## src/rtl/instruction_fetch_unit_pkg.sv

```systemverilog
// Package: rv_fetch_pkg
// Shared types and constants for the instruction fetch front end.
//   fetch_state_t : fetch FSM state encoding
//   INSTR_W       : instruction word width
//   PC_STEP       : PC increment per fetched instruction
package rv_fetch_pkg;

    typedef enum logic [1:0] {
        BOOT  = 2'd0,
        RUN   = 2'd1,
        DRAIN = 2'd2,
        HALT  = 2'd3
    } fetch_state_t;

    localparam int unsigned INSTR_W = 32;
    localparam int unsigned PC_STEP = 4;

endpackage

```

## src/rtl/instruction_fetch_unit_if.sv

```systemverilog
// Interface: instruction_fetch_unit_if
// Instruction memory request/response bus.
//   imem_req_valid  : fetch request valid          (master -> slave)
//   imem_req_ready  : memory accepts request       (slave -> master)
//   imem_req_addr   : fetch address                (master -> slave)
//   imem_resp_valid : instruction returned, in order, no backpressure (slave -> master)
//   imem_resp_data  : instruction word             (slave -> master)
interface instruction_fetch_unit_if
    import rv_fetch_pkg::*;
#(
    parameter int unsigned XLEN = 64
);
    logic               imem_req_valid;
    logic               imem_req_ready;
    logic [XLEN-1:0]    imem_req_addr;
    logic               imem_resp_valid;
    logic [INSTR_W-1:0] imem_resp_data;

    modport master (
        output imem_req_valid,
        output imem_req_addr,
        input  imem_req_ready,
        input  imem_resp_valid,
        input  imem_resp_data
    );

    modport slave (
        input  imem_req_valid,
        input  imem_req_addr,
        output imem_req_ready,
        output imem_resp_valid,
        output imem_resp_data
    );
endinterface

```

## src/rtl/instruction_fetch_unit_fifo.sv

```systemverilog
// Module: fetch_fifo
// Synchronous FIFO holding {pc, instr} entries for decode.
//   clk, rst_n : clock, asynchronous active-low reset
//   push/wdata : write an entry (ignored when full)
//   pop        : drop the head entry (ignored when empty)
//   flush      : empty the FIFO; takes priority over push/pop
//   rdata      : head entry
//   count      : number of valid entries
//   empty/full : status
module fetch_fifo #(
    parameter int unsigned DEPTH = 4,
    parameter int unsigned WIDTH = 96
) (
    input  logic                         clk,
    input  logic                         rst_n,
    input  logic                         push,
    input  logic                         pop,
    input  logic                         flush,
    input  logic [WIDTH-1:0]             wdata,
    output logic [WIDTH-1:0]             rdata,
    output logic [$clog2(DEPTH+1)-1:0]   count,
    output logic                         empty,
    output logic                         full
);
    localparam int unsigned PTR_W = $clog2(DEPTH);
    localparam int unsigned CNT_W = $clog2(DEPTH+1);

    logic [WIDTH-1:0] mem [DEPTH];
    logic [PTR_W-1:0] rd_ptr_q, wr_ptr_q;
    logic [CNT_W-1:0] count_q;
    logic             do_push, do_pop;

    assign do_push = push && !full && !flush;
    assign do_pop  = pop && !empty && !flush;

    always_ff @(posedge clk or negedge rst_n) begin
        if (!rst_n) begin
            rd_ptr_q <= '0;
            wr_ptr_q <= '0;
            count_q  <= '0;
        end else if (flush) begin
            rd_ptr_q <= '0;
            wr_ptr_q <= '0;
            count_q  <= '0;
        end else begin
            if (do_push) wr_ptr_q <= wr_ptr_q + PTR_W'(1);
            if (do_pop)  rd_ptr_q <= rd_ptr_q + PTR_W'(1);
            count_q <= count_q + CNT_W'(do_push) - CNT_W'(do_pop);
        end
    end

    always_ff @(posedge clk) begin
        if (do_push) mem[wr_ptr_q] <= wdata;
    end

    assign rdata = mem[rd_ptr_q];
    assign count = count_q;
    assign empty = (count_q == '0);
    assign full  = (count_q == CNT_W'(DEPTH));
endmodule

```

## src/rtl/instruction_fetch_unit.sv

```systemverilog
// Module: instruction_fetch_unit
// Fetch front end: owns the fetch PC, issues in-order requests to instruction memory,
// buffers returned instructions with their PCs and handles execute-stage redirects.
//   clk, rst_n       : clock, asynchronous active-low reset
//   redirect_valid   : taken branch from execute this cycle
//   redirect_pc      : branch target
//   imem             : instruction memory bus (master side)
//   if_valid/if_ready: decode handshake on the buffer head
//   if_pc/if_instr   : head entry (zero while the buffer is empty)
//   fetch_misaligned : sticky, set by a redirect to a non-word-aligned target
module instruction_fetch_unit
    import rv_fetch_pkg::*;
#(
    parameter int unsigned    XLEN       = 64,
    parameter logic [XLEN-1:0] RESET_PC  = '0,
    parameter int unsigned    FIFO_DEPTH = 4
) (
    input  logic                    clk,
    input  logic                    rst_n,
    input  logic                    redirect_valid,
    input  logic [XLEN-1:0]         redirect_pc,
    instruction_fetch_unit_if.master imem,
    output logic                    if_valid,
    input  logic                    if_ready,
    output logic [XLEN-1:0]         if_pc,
    output logic [INSTR_W-1:0]      if_instr,
    output logic                    fetch_misaligned
);
    localparam int unsigned CW = $clog2(FIFO_DEPTH+1);
    localparam int unsigned EW = XLEN + INSTR_W;
    localparam logic [CW:0] CREDITS = (CW+1)'(FIFO_DEPTH);

    fetch_state_t    state_q, state_d;
    logic [XLEN-1:0] fetch_pc_q, fetch_pc_d;
    logic [XLEN-1:0] resp_pc_q, resp_pc_d;
    logic [CW-1:0]   outstanding_q, outstanding_d;
    logic [CW-1:0]   drop_cnt_q, drop_cnt_d;
    logic            misaligned_q, misaligned_d;

    logic [CW-1:0]   fifo_count;
    logic            fifo_empty, fifo_full, fifo_push, fifo_pop, fifo_flush;
    logic [EW-1:0]   fifo_rdata;
    logic [CW:0]     in_use;
    logic            req_valid, accept, resp_drop, resp_keep;
    logic            redir_live, redir_ok, redir_bad;

    // Buffered plus in-flight entries never exceed the buffer size, so responses
    // can always be written without backpressure.
    assign in_use    = {1'b0, fifo_count} + {1'b0, outstanding_q};
    assign req_valid = (state_q == RUN) && (in_use < CREDITS);
    assign accept    = req_valid && imem.imem_req_ready;

    assign imem.imem_req_valid = req_valid;
    assign imem.imem_req_addr  = fetch_pc_q;

    assign resp_drop = imem.imem_resp_valid && (drop_cnt_q != '0);
    assign resp_keep = imem.imem_resp_valid && (drop_cnt_q == '0);

    assign redir_live = redirect_valid && (state_q != HALT);
    assign redir_ok   = redir_live && (redirect_pc[1:0] == 2'b00);
    assign redir_bad  = redir_live && (redirect_pc[1:0] != 2'b00);

    // Any live redirect flushes; it also beats a same-cycle dequeue.
    assign fifo_flush = redir_live;
    assign fifo_pop   = !fifo_empty && if_ready && !redir_live;

    always_comb begin
        state_d       = state_q;
        fetch_pc_d    = accept ? fetch_pc_q + XLEN'(PC_STEP) : fetch_pc_q;
        fifo_push     = resp_keep && (state_q != HALT) && !fifo_full;
        resp_pc_d     = fifo_push ? resp_pc_q + XLEN'(PC_STEP) : resp_pc_q;
        outstanding_d = outstanding_q + CW'(accept) - CW'(resp_keep);
        drop_cnt_d    = drop_cnt_q - CW'(resp_drop);
        misaligned_d  = misaligned_q;

        case (state_q)
            BOOT:    state_d = RUN;
            DRAIN:   if (drop_cnt_q == '0) state_d = RUN;
            default: ;
        endcase

        if (redir_bad) begin
            misaligned_d = 1'b1;
            fifo_push    = 1'b0;
            state_d      = HALT;
        end else if (redir_ok) begin
            fetch_pc_d    = redirect_pc;
            resp_pc_d     = redirect_pc;
            fifo_push     = 1'b0;
            outstanding_d = '0;
            // Everything still owed by memory is wrong-path: the old in-flight count,
            // plus this cycle's accept, minus a response landing right now.
            drop_cnt_d    = drop_cnt_q + outstanding_q + CW'(accept)
                          - CW'(imem.imem_resp_valid);
            state_d       = (drop_cnt_d != '0) ? DRAIN : RUN;
        end
    end

    always_ff @(posedge clk or negedge rst_n) begin
        if (!rst_n) begin
            state_q       <= BOOT;
            fetch_pc_q    <= RESET_PC;
            resp_pc_q     <= RESET_PC;
            outstanding_q <= '0;
            drop_cnt_q    <= '0;
            misaligned_q  <= 1'b0;
        end else begin
            state_q       <= state_d;
            fetch_pc_q    <= fetch_pc_d;
            resp_pc_q     <= resp_pc_d;
            outstanding_q <= outstanding_d;
            drop_cnt_q    <= drop_cnt_d;
            misaligned_q  <= misaligned_d;
        end
    end

    fetch_fifo #(
        .DEPTH (FIFO_DEPTH),
        .WIDTH (EW)
    ) u_fifo (
        .clk   (clk),
        .rst_n (rst_n),
        .push  (fifo_push),
        .pop   (fifo_pop),
        .flush (fifo_flush),
        .wdata ({resp_pc_q, imem.imem_resp_data}),
        .rdata (fifo_rdata),
        .count (fifo_count),
        .empty (fifo_empty),
        .full  (fifo_full)
    );

    assign if_valid         = !fifo_empty;
    assign if_pc            = fifo_empty ? '0 : fifo_rdata[EW-1:INSTR_W];
    assign if_instr         = fifo_empty ? '0 : fifo_rdata[INSTR_W-1:0];
    assign fetch_misaligned = misaligned_q;
endmodule

```

## src/flat_wrapper.sv

```systemverilog
// flat-port wrapper written by rule: the top's interface ports become plain ports
module instruction_fetch_unit_flat import rv_fetch_pkg::*;
#(
    parameter int unsigned    XLEN       = 64,
    parameter logic [XLEN-1:0] RESET_PC  = '0,
    parameter int unsigned    FIFO_DEPTH = 4
)
  (clk, rst_n, redirect_valid, redirect_pc, if_valid, if_ready, if_pc, if_instr, fetch_misaligned, imem_imem_req_valid, imem_imem_req_addr, imem_imem_req_ready, imem_imem_resp_valid, imem_imem_resp_data);
  instruction_fetch_unit_if #(.XLEN(XLEN)) imem_i ();
  input  logic clk;
  input  logic rst_n;
  input  logic redirect_valid;
  input  logic [XLEN-1:0] redirect_pc;
  output logic if_valid;
  input  logic if_ready;
  output logic [XLEN-1:0] if_pc;
  output logic [INSTR_W-1:0] if_instr;
  output logic fetch_misaligned;
  output wire logic [$bits(imem_i.imem_req_valid)-1:0] imem_imem_req_valid;
  output wire logic [$bits(imem_i.imem_req_addr)-1:0] imem_imem_req_addr;
  input wire logic [$bits(imem_i.imem_req_ready)-1:0] imem_imem_req_ready;
  input wire logic [$bits(imem_i.imem_resp_valid)-1:0] imem_imem_resp_valid;
  input wire logic [$bits(imem_i.imem_resp_data)-1:0] imem_imem_resp_data;
  assign imem_imem_req_valid = imem_i.imem_req_valid;
  assign imem_imem_req_addr = imem_i.imem_req_addr;
  assign imem_i.imem_req_ready = imem_imem_req_ready;
  assign imem_i.imem_resp_valid = imem_imem_resp_valid;
  assign imem_i.imem_resp_data = imem_imem_resp_data;
  instruction_fetch_unit #(.XLEN(XLEN), .RESET_PC(RESET_PC), .FIFO_DEPTH(FIFO_DEPTH)) u_core (.clk(clk), .rst_n(rst_n), .redirect_valid(redirect_valid), .redirect_pc(redirect_pc), .imem(imem_i), .if_valid(if_valid), .if_ready(if_ready), .if_pc(if_pc), .if_instr(if_instr), .fetch_misaligned(fetch_misaligned));
endmodule
```

## config.mk

```make
export PLATFORM = asap7
export DESIGN_NAME = instruction_fetch_unit_flat
export DESIGN_NICKNAME = d
export VERILOG_FILES = /design/src/rtl/instruction_fetch_unit_pkg.sv /design/src/rtl/instruction_fetch_unit_if.sv /design/src/rtl/instruction_fetch_unit_fifo.sv /design/src/rtl/instruction_fetch_unit.sv /design/src/flat_wrapper.sv
export SDC_FILE = /design/constraint.sdc
export NUM_CORES = 1
export LEC_CHECK = 0
export BUFFER_PORTS_ARGS = -buffer_cell BUFx2_ASAP7_75t_R
export CAP_MARGIN = 40
export CELL_PAD_IN_SITES_DETAIL_PLACEMENT = 0
export CELL_PAD_IN_SITES_GLOBAL_PLACEMENT = 1
export CORE_MARGIN = 1.2
export CORE_UTILIZATION = 24
export CORNER = BC
export DETAILED_ROUTE_END_ITERATION = 8
export PLACE_DENSITY_LB_ADDON = 0.1
export RECOVER_POWER = 50
export SYNTH_ARGS = -nofsm -noshare
export SYNTH_HDL_FRONTEND = slang
export SYNTH_SLANG_ARGS = --single-unit
```

## constraint.sdc

```tcl
# times in ps, capacitances in fF
create_clock -name clk -period 391 [get_ports clk]
set_input_delay 0 -clock clk [delete_from_list [all_inputs] [get_ports clk]]
set_output_delay 0 -clock clk [all_outputs]
set_load 5 [all_outputs]
```

=== Word-level counts from Yosys, hierarchy flattened ===
Memory sizes are Yosys's and may differ from the RTL's.
Cells that the tools add are included.

* Bits in registers: 144
* Memory bits (writable): 384
* Memories kept: 1
* Bits in read-only memories: 0
* Latch bits: 0
* Output and inout port bits: 163
* Logic and storage cells: 84

* Reduce and logical (&&, ||, !) cells: 29
* Divide/modulo/power cells: 0
* Mux-type cells: 26
* Bitwise operators: 0
* $mul: 0
* Magnitude comparators: 1
* Eq/ne operators: 5
* Shifts and indexed selects: 0
* $add $sub $neg: 13

{| class="wikitable"
|+ Memory list
! memory !! words !! width !! rd ports !! clocked after Yosys merged registers in !! write ports !! line !! RTL
|-
| u_core.u_fifo.mem || 4 || 96 || 1 || 0 || 1 || instruction_fetch_unit_fifo.sv:28 || <nowiki>logic [WIDTH-1:0] mem [DEPTH];</nowiki>
|}

{| class="wikitable"
|+ Operators by type and width
! operator !! number
|-
| 64-bit two-way mux || 7
|-
| 64-bit by 3-bit adder with 64-bit output, second input constant || 2
|-
| 32-bit two-way mux || 1
|-
| 2-bit two-way mux || 8
|-
| 1-bit logical AND || 15
|-
| 3-bit two-way mux || 5
|-
| 3-bit by 1-bit subtractor with 3-bit output || 4
|-
| 3-bit by 1-bit adder with 3-bit output || 3
|-
| 3-bit logical NOT || 2
|-
| 2-bit nonzero test || 3
|-
| 3-bit nonzero test || 2
|-
| 2-bit by 1-bit adder with 2-bit output, second input constant || 2
|-
| 3-bit by 3-bit adder with 4-bit output || 1
|-
| 2-bit logical NOT || 2
|-
| 4-bit by 3-bit less-than comparator with 1-bit output, second input constant || 1
|-
| 1-bit two-way mux || 4
|-
| 4-bit by 1-bit != test with 1-bit output, second input constant || 1
|-
| 2-bit case mux with 2 select lines || 1
|-
| 4-bit nonzero test || 1
|-
| 3-bit adder || 1
|-
| 3-bit == test, second input constant || 1
|-
| 1-bit logical NOT || 3
|-
| 2-bit by 1-bit == test with 1-bit output, second input constant || 1
|-
| 2-bit == test, second input constant || 1
|-
| 2 further kinds || 2
|}

=== Depth between registers and ports, before layout ===
Gate-level depths: netlist of run 1.

* Word-level depth: 11
* Gate-level depth with buffers: 13

=== Cells and area by module ===
From an unflattened synthesis of run 1, not the netlist that was laid out.

* Cell total of the unflattened synthesis: 3117
* Area, all modules: 399.040 µm²

{| class="wikitable"
|+ By module, submodules not included
! module !! sequential area each (µm²) !! area each (µm²) !! cells an instance !! times used
|-
| fetch_fifo || 114.628 || 262.134 || 2065 || 1
|-
| instruction_fetch_unit || 50.418 || 136.906 || 1052 || 1
|}

=== Worst setup path after synthesis of run 1 ===
OpenSTA, ideal clock, no wires.

* Path kind: flip-flop to flip-flop
* From: reg u_core.u_fifo.count_q[0] (netlist: u_core.u_fifo.count[0])
* To: reg u_core.state_q[1]
* Path buffers: 1
* Data arrival time: 316.8 ps
* Path slack: 58.9 ps
* Required time: 375.6 ps
* Stages on the path, launching flop included: 14
* Period minus slack after synthesis: 332.1 ps
* Path through: DFFASRHQNx1 > OR2x2 > MAJx2 > NAND2x1 > BUFx2 > INVx1 > FAx1 > INVx1 > FAx1 > AND2x2 > OA222x2 > OA21x2 > AO21x1 > AOI22x1

* Word-level cells in the longest chain between the ends: 10

{| class="wikitable"
|+ RTL lines
! element !! line !! RTL
|-
| start, declared || instruction_fetch_unit_fifo.sv:30 || <nowiki>logic [CNT_W-1:0] count_q;</nowiki>
|-
| start signal, assigned || instruction_fetch_unit_fifo.sv:48 || <nowiki>count_q <= count_q + CNT_W'(do_push) - CNT_W'(do_pop);</nowiki>
|-
| 3-bit by 3-bit adder with 4-bit output || instruction_fetch_unit.sv:49 || <nowiki>assign in_use = {1'b0, fifo_count} + {1'b0, outstanding_q};</nowiki>
|-
| 4-bit by 3-bit less-than comparator with 1-bit output || instruction_fetch_unit.sv:50 || <nowiki>assign req_valid = (state_q == RUN) && (in_use < CREDITS);</nowiki>
|-
| 1-bit logical AND || instruction_fetch_unit.sv:50 ||
|-
| 1-bit logical AND || instruction_fetch_unit.sv:51 || <nowiki>assign accept = req_valid && imem.imem_req_ready;</nowiki>
|-
| 3-bit by 1-bit adder with 3-bit output || instruction_fetch_unit.sv:93 || <nowiki>drop_cnt_d = drop_cnt_q + outstanding_q + CW'(accept)</nowiki>
|-
| 3-bit by 1-bit subtractor with 3-bit output || instruction_fetch_unit.sv:94 || <nowiki>- CW'(imem.imem_resp_valid);</nowiki>
|-
| 3-bit nonzero test || instruction_fetch_unit.sv:95 || <nowiki>state_d = (drop_cnt_d != '0) ? DRAIN : RUN;</nowiki>
|-
| 2-bit two-way mux || instruction_fetch_unit.sv:95 ||
|-
| 2-bit two-way mux || instruction_fetch_unit.sv:86 || <nowiki>end else if (redir_ok) begin</nowiki>
|-
| 2-bit two-way mux || instruction_fetch_unit.sv:82 || <nowiki>if (redir_bad) begin</nowiki>
|-
| end signal, assigned || instruction_fetch_unit.sv:108 || <nowiki>state_q <= state_d;</nowiki>
|-
| end, declared || instruction_fetch_unit.sv:33 || <nowiki>fetch_state_t state_q, state_d;</nowiki>
|}

No other way between the ends.
A chain may end at the register's enable or synchronous reset.

=== Final worst setup path of run 1 ===
* From: reg u_core.drop_cnt_q[1]
* To: mem u_core.u_fifo.mem[3][10]

* Word-level cells in the longest chain between the ends: 10

{| class="wikitable"
|+ RTL lines
! element !! line !! RTL
|-
| start, declared || instruction_fetch_unit.sv:37 || <nowiki>logic [CW-1:0] drop_cnt_q, drop_cnt_d;</nowiki>
|-
| start signal, assigned || instruction_fetch_unit.sv:112 || <nowiki>drop_cnt_q <= drop_cnt_d;</nowiki>
|-
| 3-bit logical NOT || instruction_fetch_unit.sv:57 || <nowiki>assign resp_keep = imem.imem_resp_valid && (drop_cnt_q == '0);</nowiki>
|-
| 1-bit logical AND || instruction_fetch_unit.sv:57 ||
|-
| 1-bit logical AND (2 in series) || instruction_fetch_unit.sv:70 || <nowiki>fifo_push = resp_keep && (state_q != HALT) && !fifo_full;</nowiki>
|-
| 1-bit two-way mux || instruction_fetch_unit.sv:86 ||
|-
| 1-bit two-way mux || instruction_fetch_unit.sv:82 ||
|-
| 1-bit logical AND (2 in series) || instruction_fetch_unit_fifo.sv:33 || <nowiki>assign do_push = push && !full && !flush;</nowiki>
|-
| 1-bit two-way mux || instruction_fetch_unit_fifo.sv:53 || <nowiki>if (do_push) mem[wr_ptr_q] <= wdata;</nowiki>
|-
| 1-bit two-way mux (not written as such) || instruction_fetch_unit_fifo.sv:53 ||
|-
| end, declared || instruction_fetch_unit_fifo.sv:28 ||
|}

No other way between the ends.

==> results of run 1 <==
-- worst max path at each step --
stage,startpoint,to,slack (ps),cells past startpoint
global route,u_core.drop_cnt_q[1]$_DFF_PN0_,u_core.u_fifo.mem[1][45]$_DFFE_PP_,20,6
global placement,u_core.drop_cnt_q[1]$_DFF_PN0_,u_core.u_fifo.mem[0][81]$_DFFE_PP_,67,7
detailed placement,u_core.drop_cnt_q[1]$_DFF_PN0_,u_core.u_fifo.mem[0][81]$_DFFE_PP_,62,7
finish,u_core.drop_cnt_q[1]$_DFF_PN0_,u_core.u_fifo.mem[3][10]$_DFFE_PP_,35,7
floorplan,u_core.u_fifo.count[0]$_DFF_PN0_,u_core.state_q[1]$_DFFE_PN0P_,59,13
CTS,u_core.u_fifo.count[1]$_DFF_PN0_,if_pc[33],46,5
-- per-stage QoR --
step / power, mW / instances / hold slack (ps) / utilization
after floorplan: 8.57 / 3092 / -16.9 / -
after global placement: 9.71 / 3526 / 19.3 / 0.257
after detailed placement: 9.72 / 3527 / 8.52 / 0.257
after CTS: 11.8 / 4302 / 0.0662 / 0.298
after global routing: 12.1 / 4302 / 3.78 / 0.298
final: 11.7 / 4302 / 6.92 / 0.298
-- per-layer routing --
metal	share of wire	up-vias
M6	0	4
M1	-	11600
M3	0.46	1254
M7	0.00043	-
M5	0.016	4
M2	0.45	16900
M4	0.073	176
-- registers in the layout (all words and copies together), names as in the netlist --
register and cells:
u_core.resp_pc_q 62, u_core.u_fifo.count 3, u_core.drop_cnt_q 3, u_core.u_fifo.wr_ptr_q 2, u_core.state_q 2, u_core.u_fifo.rd_ptr_q 2
u_core.outstanding_q 3, u_core.imem.imem_req_addr 62, u_core.u_fifo.mem 376, u_core.fetch_misaligned 1
-- kinds of logic (layout without fill, tap and decap cells) --
family | after synthesis | count (layout) | share of synthesized area
AO/OA/AOI/OAI | 812 | 812 | 0.220
XOR/XNOR | 124 | 124 | 0.0514
adder cells (fa/ha/maj) | 5 | 5 | 0.00245
buffers and inverters | 540 | 1379 | 0.0815
flip-flops | 516 | 516 | 0.421
other | 2 | 144 | 0.000226
AND/OR/NAND/NOR | 951 | 951 | 0.224
-- power groups by stage --
| stage | clock (mW) | sequential (mW) | combinational (mW) |
|---|---|---|---|
| detailed placement | 0 | 4.31 | 5.41 |
| global route | 1.78 | 4.30 | 6.04 |
| global placement | 0 | 4.31 | 5.40 |
| finish | 1.68 | 4.24 | 5.73 |
| floorplan | 0 | 3.90 | 4.67 |
| CTS | 1.73 | 4.25 | 5.82 |
-- layout by cell type (no fill, tap or decap), types with 3 or more instances in the layout --
master / instances
BUFx2: 1001
DFFHQNx1: 376
NAND2x1: 324
INVx1: 277
AO21x1: 239
OA21x2: 229
AND2x2: 208
OA211x2: 193
DFFASRHQNx1: 140
TIEHIx1: 140
AOI21x1: 126
XNOR2x2: 90
OR4x1: 90
NOR2x1: 86
AND3x1: 79
OR3x1: 64
OR5x1: 44
XOR2x2: 34
OR2x2: 30
BUFx16f: 28
BUFx3: 26
BUFx6f: 20
OAI21x1: 17
AND4x1: 8
BUFx12: 6
AND5x1: 5
BUFx8: 5
NOR3x1: 4
AO31x2: 4
FAx1: 4
TIELOx1: 4
INVx3: 4
NAND3x1: 3
BUFx4f: 3
-- cell type report --
class | instances | area (µm²)
tie cells | 144 | 6.30
fillers | 7528 | 1120
flip-flops and latches | 516 | 163
clock buffers | 46 | 12.3
inverters | 277 | 12.1
clock inverters | 11 | 1.15
well taps | 371 | 10.8
multi-input cells | 1892 | 193
repair buffers | 1045 | 78.4
-- worst max-delay path: cells and delay by family, from the launching register on --
family	cells	cell delay (ps)
buffers and inverters	1	56
and+or+nand+nor	4	156
AOI/OAI and AO/OA	2	53
DFF	1	59
==> impl_metrics.toml, run 1 <==
[clock_tree]
cts_tree = "done"
clk_latency_ps = 82
cts_made_buffers = 31
clock_path_buffers = 3
cts_setup_buffers = 0
clk_pin_slew_ps = 15
cts_resized = 0
clock-root-buffer = "BUFx8"
htreeDepth = 1
cts.sinks = 516
hold_buffers = 718

[sta]
hold_viol_final = 0
setup_slack_ps = 34.8
slew_violations = 0
rsz0062_at_grt = "no"
fin_crit_sh = 0.911
finalSetupViolCount = 0
tightest_slew_ps = 244
final.setup.tns_ps = 0
finalClockSkew_ps = 9.23
relSlewSlack = 0.237
fmax_mhz = 2810
period_needed_ps = 356

[job]
max_cap_violations = 0

[setup_path]
worstPathArrival_ps = 425
r2r-end = "u_core.u_fifo.mem[3][10]$_DFFE_PP_"
r2r-start = "u_core.drop_cnt_q[1]$_DFF_PN0_"
rr_worst_depth = 7
crit_type = "register to register"
path_max_fanout = 33
cp_slowest_cell = "AND3x2"
worstPathCellList = "AND4x1 -> OA211x2 -> AND2x2 -> AND3x2 -> BUFx2 -> AND2x2 -> AO21x1"
cp-start-kind = "register"
critPathCaptureType = "register"
r2r_slack_ps = 35
crit_path_frequent_cell = "AND2x2"
max_stage_delay_ps = 65
cp_data_required_time_ps = 460

[synthesis]
synthDistinctLibCells = 34
syn-cell-area_um2 = 387
synth_common_cells = "376 x DFFHQNx1, 324 x NAND2x1, 277 x INVx1"
postSynthRegisterBits = 516
syn_avg_cell_area_um2 = 0.131
synth.top_cell.area_share = 0.284
synth_warnings = 1
synth-main-ff-cell = "DFFHQNx1"
synthCells = 2950
synth-async-reset-ratio = 0.271
yosysSeqAreaShare = 0.421
yosysMostFrequentCell = "DFFHQNx1"
synth_top_area_cell = "DFFHQNx1"
synth.top_cells.by_area = "DFFHQNx1 28%, DFFASRHQNx1 14%, NAND2x1 7.3%"

[die]
die_h_um = 42.5
std_cell_rows = 148
die-area_um2 = 1810
fp.coreArea_um2 = 1600
die_x_um = 42.5
start_util = 0.242
io_pins = 265

[cells_and_area]
drive_gt1_frac = 0.483
area_growth_syn_to_layout_pct = 23.2
final_cell_area_um2 = 476
nNetsFinal = 4013
insertedDiodeCount = 0

[global_route]
use_m3 = 0.149
grt_pass1_wl_mm = 16.9
grt_max_degree = 97
grt_pass1_vias = 27900
busiest_layer = "M2"
grt_overflow = 0
grt_usage = 0.0751
grtUsagem2 = 0.187
m4_usage = 0.0204

[route]
routed_via_density = 6.96
drt-m2-wl_mm = 5.23
wl_m4_um = 845
wl_m3_mm = 5.35
drt-wirelength-per-cell_um = 2.70
dr.pass1.iters = 4
wl_mm = 11.6
ant_nets = 0
vias = 29900
drcViolationCount = 0
drt_iter0_markers = 451

[pwr]
p_per_area_nw_per_um2 = 24500
p_int_mw = 7.15
pwr-share-comb = 0.492
switchingPower_mw = 4.50
p_seq_frac = 0.364
power_frac_clock = 0.144
peakVddDrop_v = 0.00574
p_sw_frac = 0.386
power_leakage_nw = 298

[place]
port_buffers = 260
post_dp_cell_area_um2 = 412
place_congestion = 0.553
place_hpwl_mm = 7.71
post-place-ws_ps = 61.9

[min_path]
min_path_type = "primary input to register"
hp-start = "redirect_pc[0]"
hold_depth = 5
hold_end = "u_core.resp_pc_q[32]$_DFF_PN0_"

[run_status]
status = "complete, no violations"
No activity file was read; power rests on OpenSTA's default activity.
==> run 2: changes to the inputs <==
--- a/config.mk
+++ b/config.mk
@@ -15,6 +15,7 @@
 export DETAILED_ROUTE_END_ITERATION = 8
 export PLACE_DENSITY_LB_ADDON = 0.1
 export RECOVER_POWER = 50
+export REMOVE_ABC_BUFFERS = 1
 export SYNTH_ARGS = -nofsm -noshare
 export SYNTH_HDL_FRONTEND = slang
 export SYNTH_SLANG_ARGS = --single-unit
==> impl_metrics.toml, run 2 (synthesis results as in run 1) <==
[run_status]
status = "complete, no violations"

[sta]
final.setup.tns_ps = 0
finalSetupViolCount = 0
fin_crit_sh = 0.912
relSlewSlack = 0.416
rsz0062_at_grt = "no"
fmax_mhz = 2810
slew_violations = 0
finalClockSkew_ps = 6.92
whs_ps = 10.6
tightest_slew_ps = 187
period_needed_ps = 357
hold_viol_final = 0

[setup_path]
critPathCaptureType = "register"
critPathTopFamily = "buffers and inverters"
crit_type = "register to register"
crit_path_frequent_cell = "BUFx2"
path_max_fanout = 42
path_buf_inv = 3
cp_slowest_cell = "NAND2x1"
worstPathArrival_ps = 413
cp_data_required_time_ps = 447
cp-start-kind = "register"
worstPathCellList = "OA21x2 -> NAND2x1 -> BUFx2 -> BUFx2 -> AO21x1 -> BUFx2"
max_stage_delay_ps = 73

[route]
routed_via_density = 7.12
vias = 30300
dr.pass1.iters = 4
drt-wirelength-per-cell_um = 2.94
ant_nets = 0
wl_mm = 12.5
drt_iter0_markers = 474
drcViolationCount = 0

[clock_tree]
cts_setup_buffers = 0
cts_resized = 0
clock_path_buffers = 3
hold_buffers = 654
cts_made_buffers = 34
clk_pin_slew_ps = 13
cts.sinks = 516
clk_latency_ps = 74
clock-root-buffer = "BUFx8"
htreeDepth = 2
cts_tree = "done"

[global_route]
grt_usage = 0.0810
grt_overflow = 0
grt_pass1_wl_mm = 17.9
grt_pass1_vias = 27800
grt_max_degree = 97

[cells_and_area]
final_cell_mix = "941 x BUFx2, 376 x DFFHQNx1, 324 x NAND2x1"
drive_gt1_frac = 0.477
largest_reg_flops = 376
regMostFlops = "u_core.u_fifo.mem"
nNetsFinal = 3964
area_growth_syn_to_layout_pct = 22.5
final_cell_area_um2 = 474
insertedDiodeCount = 0
final_common_cell = "BUFx2"

[place]
post_dp_cell_area_um2 = 412
port_buffers = 260
place_congestion = 0.555
place_hpwl_mm = 8.47

[pwr]
power_leakage_nw = 297
p_per_area_nw_per_um2 = 24800
peakVddDrop_v = 0.00500

[die]
start_util = 0.242
die_h_um = 42.5
std_cell_rows = 148
fp.coreArea_um2 = 1600
io_pins = 265
die_x_um = 42.5
die-area_um2 = 1810

[min_path]
min_path_type = "primary input to register"

[job]
max_cap_violations = 0
[run 2: layer usage]
layer,global-route usage,vias up,wire (µm)
M7,0,-,0
M6,0,0,0
M5,0.0120,0,259
M4,0.0197,194,804
M3,0.164,1283,5920
M2,0.198,17300,5510
M1,-,11500,-
[run 2: layout make-up]
type,count,area (µm²)
clock inverters,6,0.758
repair buffers,993,74.5
flip-flops and latches,516,163
inverters,277,12.1
multi-input cells,1892,193
clock buffers,54,13.8
well taps,371,10.8
fillers,7529,1130
tie cells,144,6.30
[run 2: power breakdown]
part / leakage, nW / internal (mW) / switching (mW)
sequential: 72.3 / 3.34 / 0.879
clock: 14.1 / 0.992 / 0.805
combinational: 210 / 2.88 / 2.84
total: 297 / 7.22 / 4.53
[run 2: through the flow]
step,setup WS [ps],utilization,cells,power [mW]
final,34.5,0.296,4253,11.7
after global routing,18.1,0.296,4253,12.2
after CTS,49.5,0.296,4252,11.9
after detailed placement,71.3,0.258,3538,9.75
after global placement,71.8,0.257,3537,9.74
after floorplan,-687,-,2829,8.35
[run 2: worst register-to-register path, stage by stage, from the launching register on]
cell and delay, ps:
DFFASRHQNx1 53, OA21x2 48, NAND2x1 74, BUFx2 78, BUFx2 54, AO21x1 21, BUFx2 13
[run 2: worst paths after layout]
path | start | to | slack [ps] | cells past startpoint
worst max-delay path | u_core.state_q[1]$_DFFE_PN0P_ | u_core.resp_pc_q[23]$_DFF_PN0_ | 34 | 6
worst min-delay path | redirect_pc[34] | u_core.resp_pc_q[34]$_DFF_PN0_ | 11 | 7
worst max register to register | u_core.state_q[1]$_DFFE_PN0P_ | u_core.resp_pc_q[23]$_DFF_PN0_ | 34 | 6
worst min register to register | u_core.u_fifo.mem[0][82]$_DFFE_PP_ | u_core.u_fifo.mem[0][82]$_DFFE_PP_ | 36 | 1
max in group asynchronous | rst_n | u_core.resp_pc_q[34]$_DFF_PN0_ | 197 | 10
min in group asynchronous | rst_n | u_core.resp_pc_q[4]$_DFFE_PN0P_ | 15 | 8
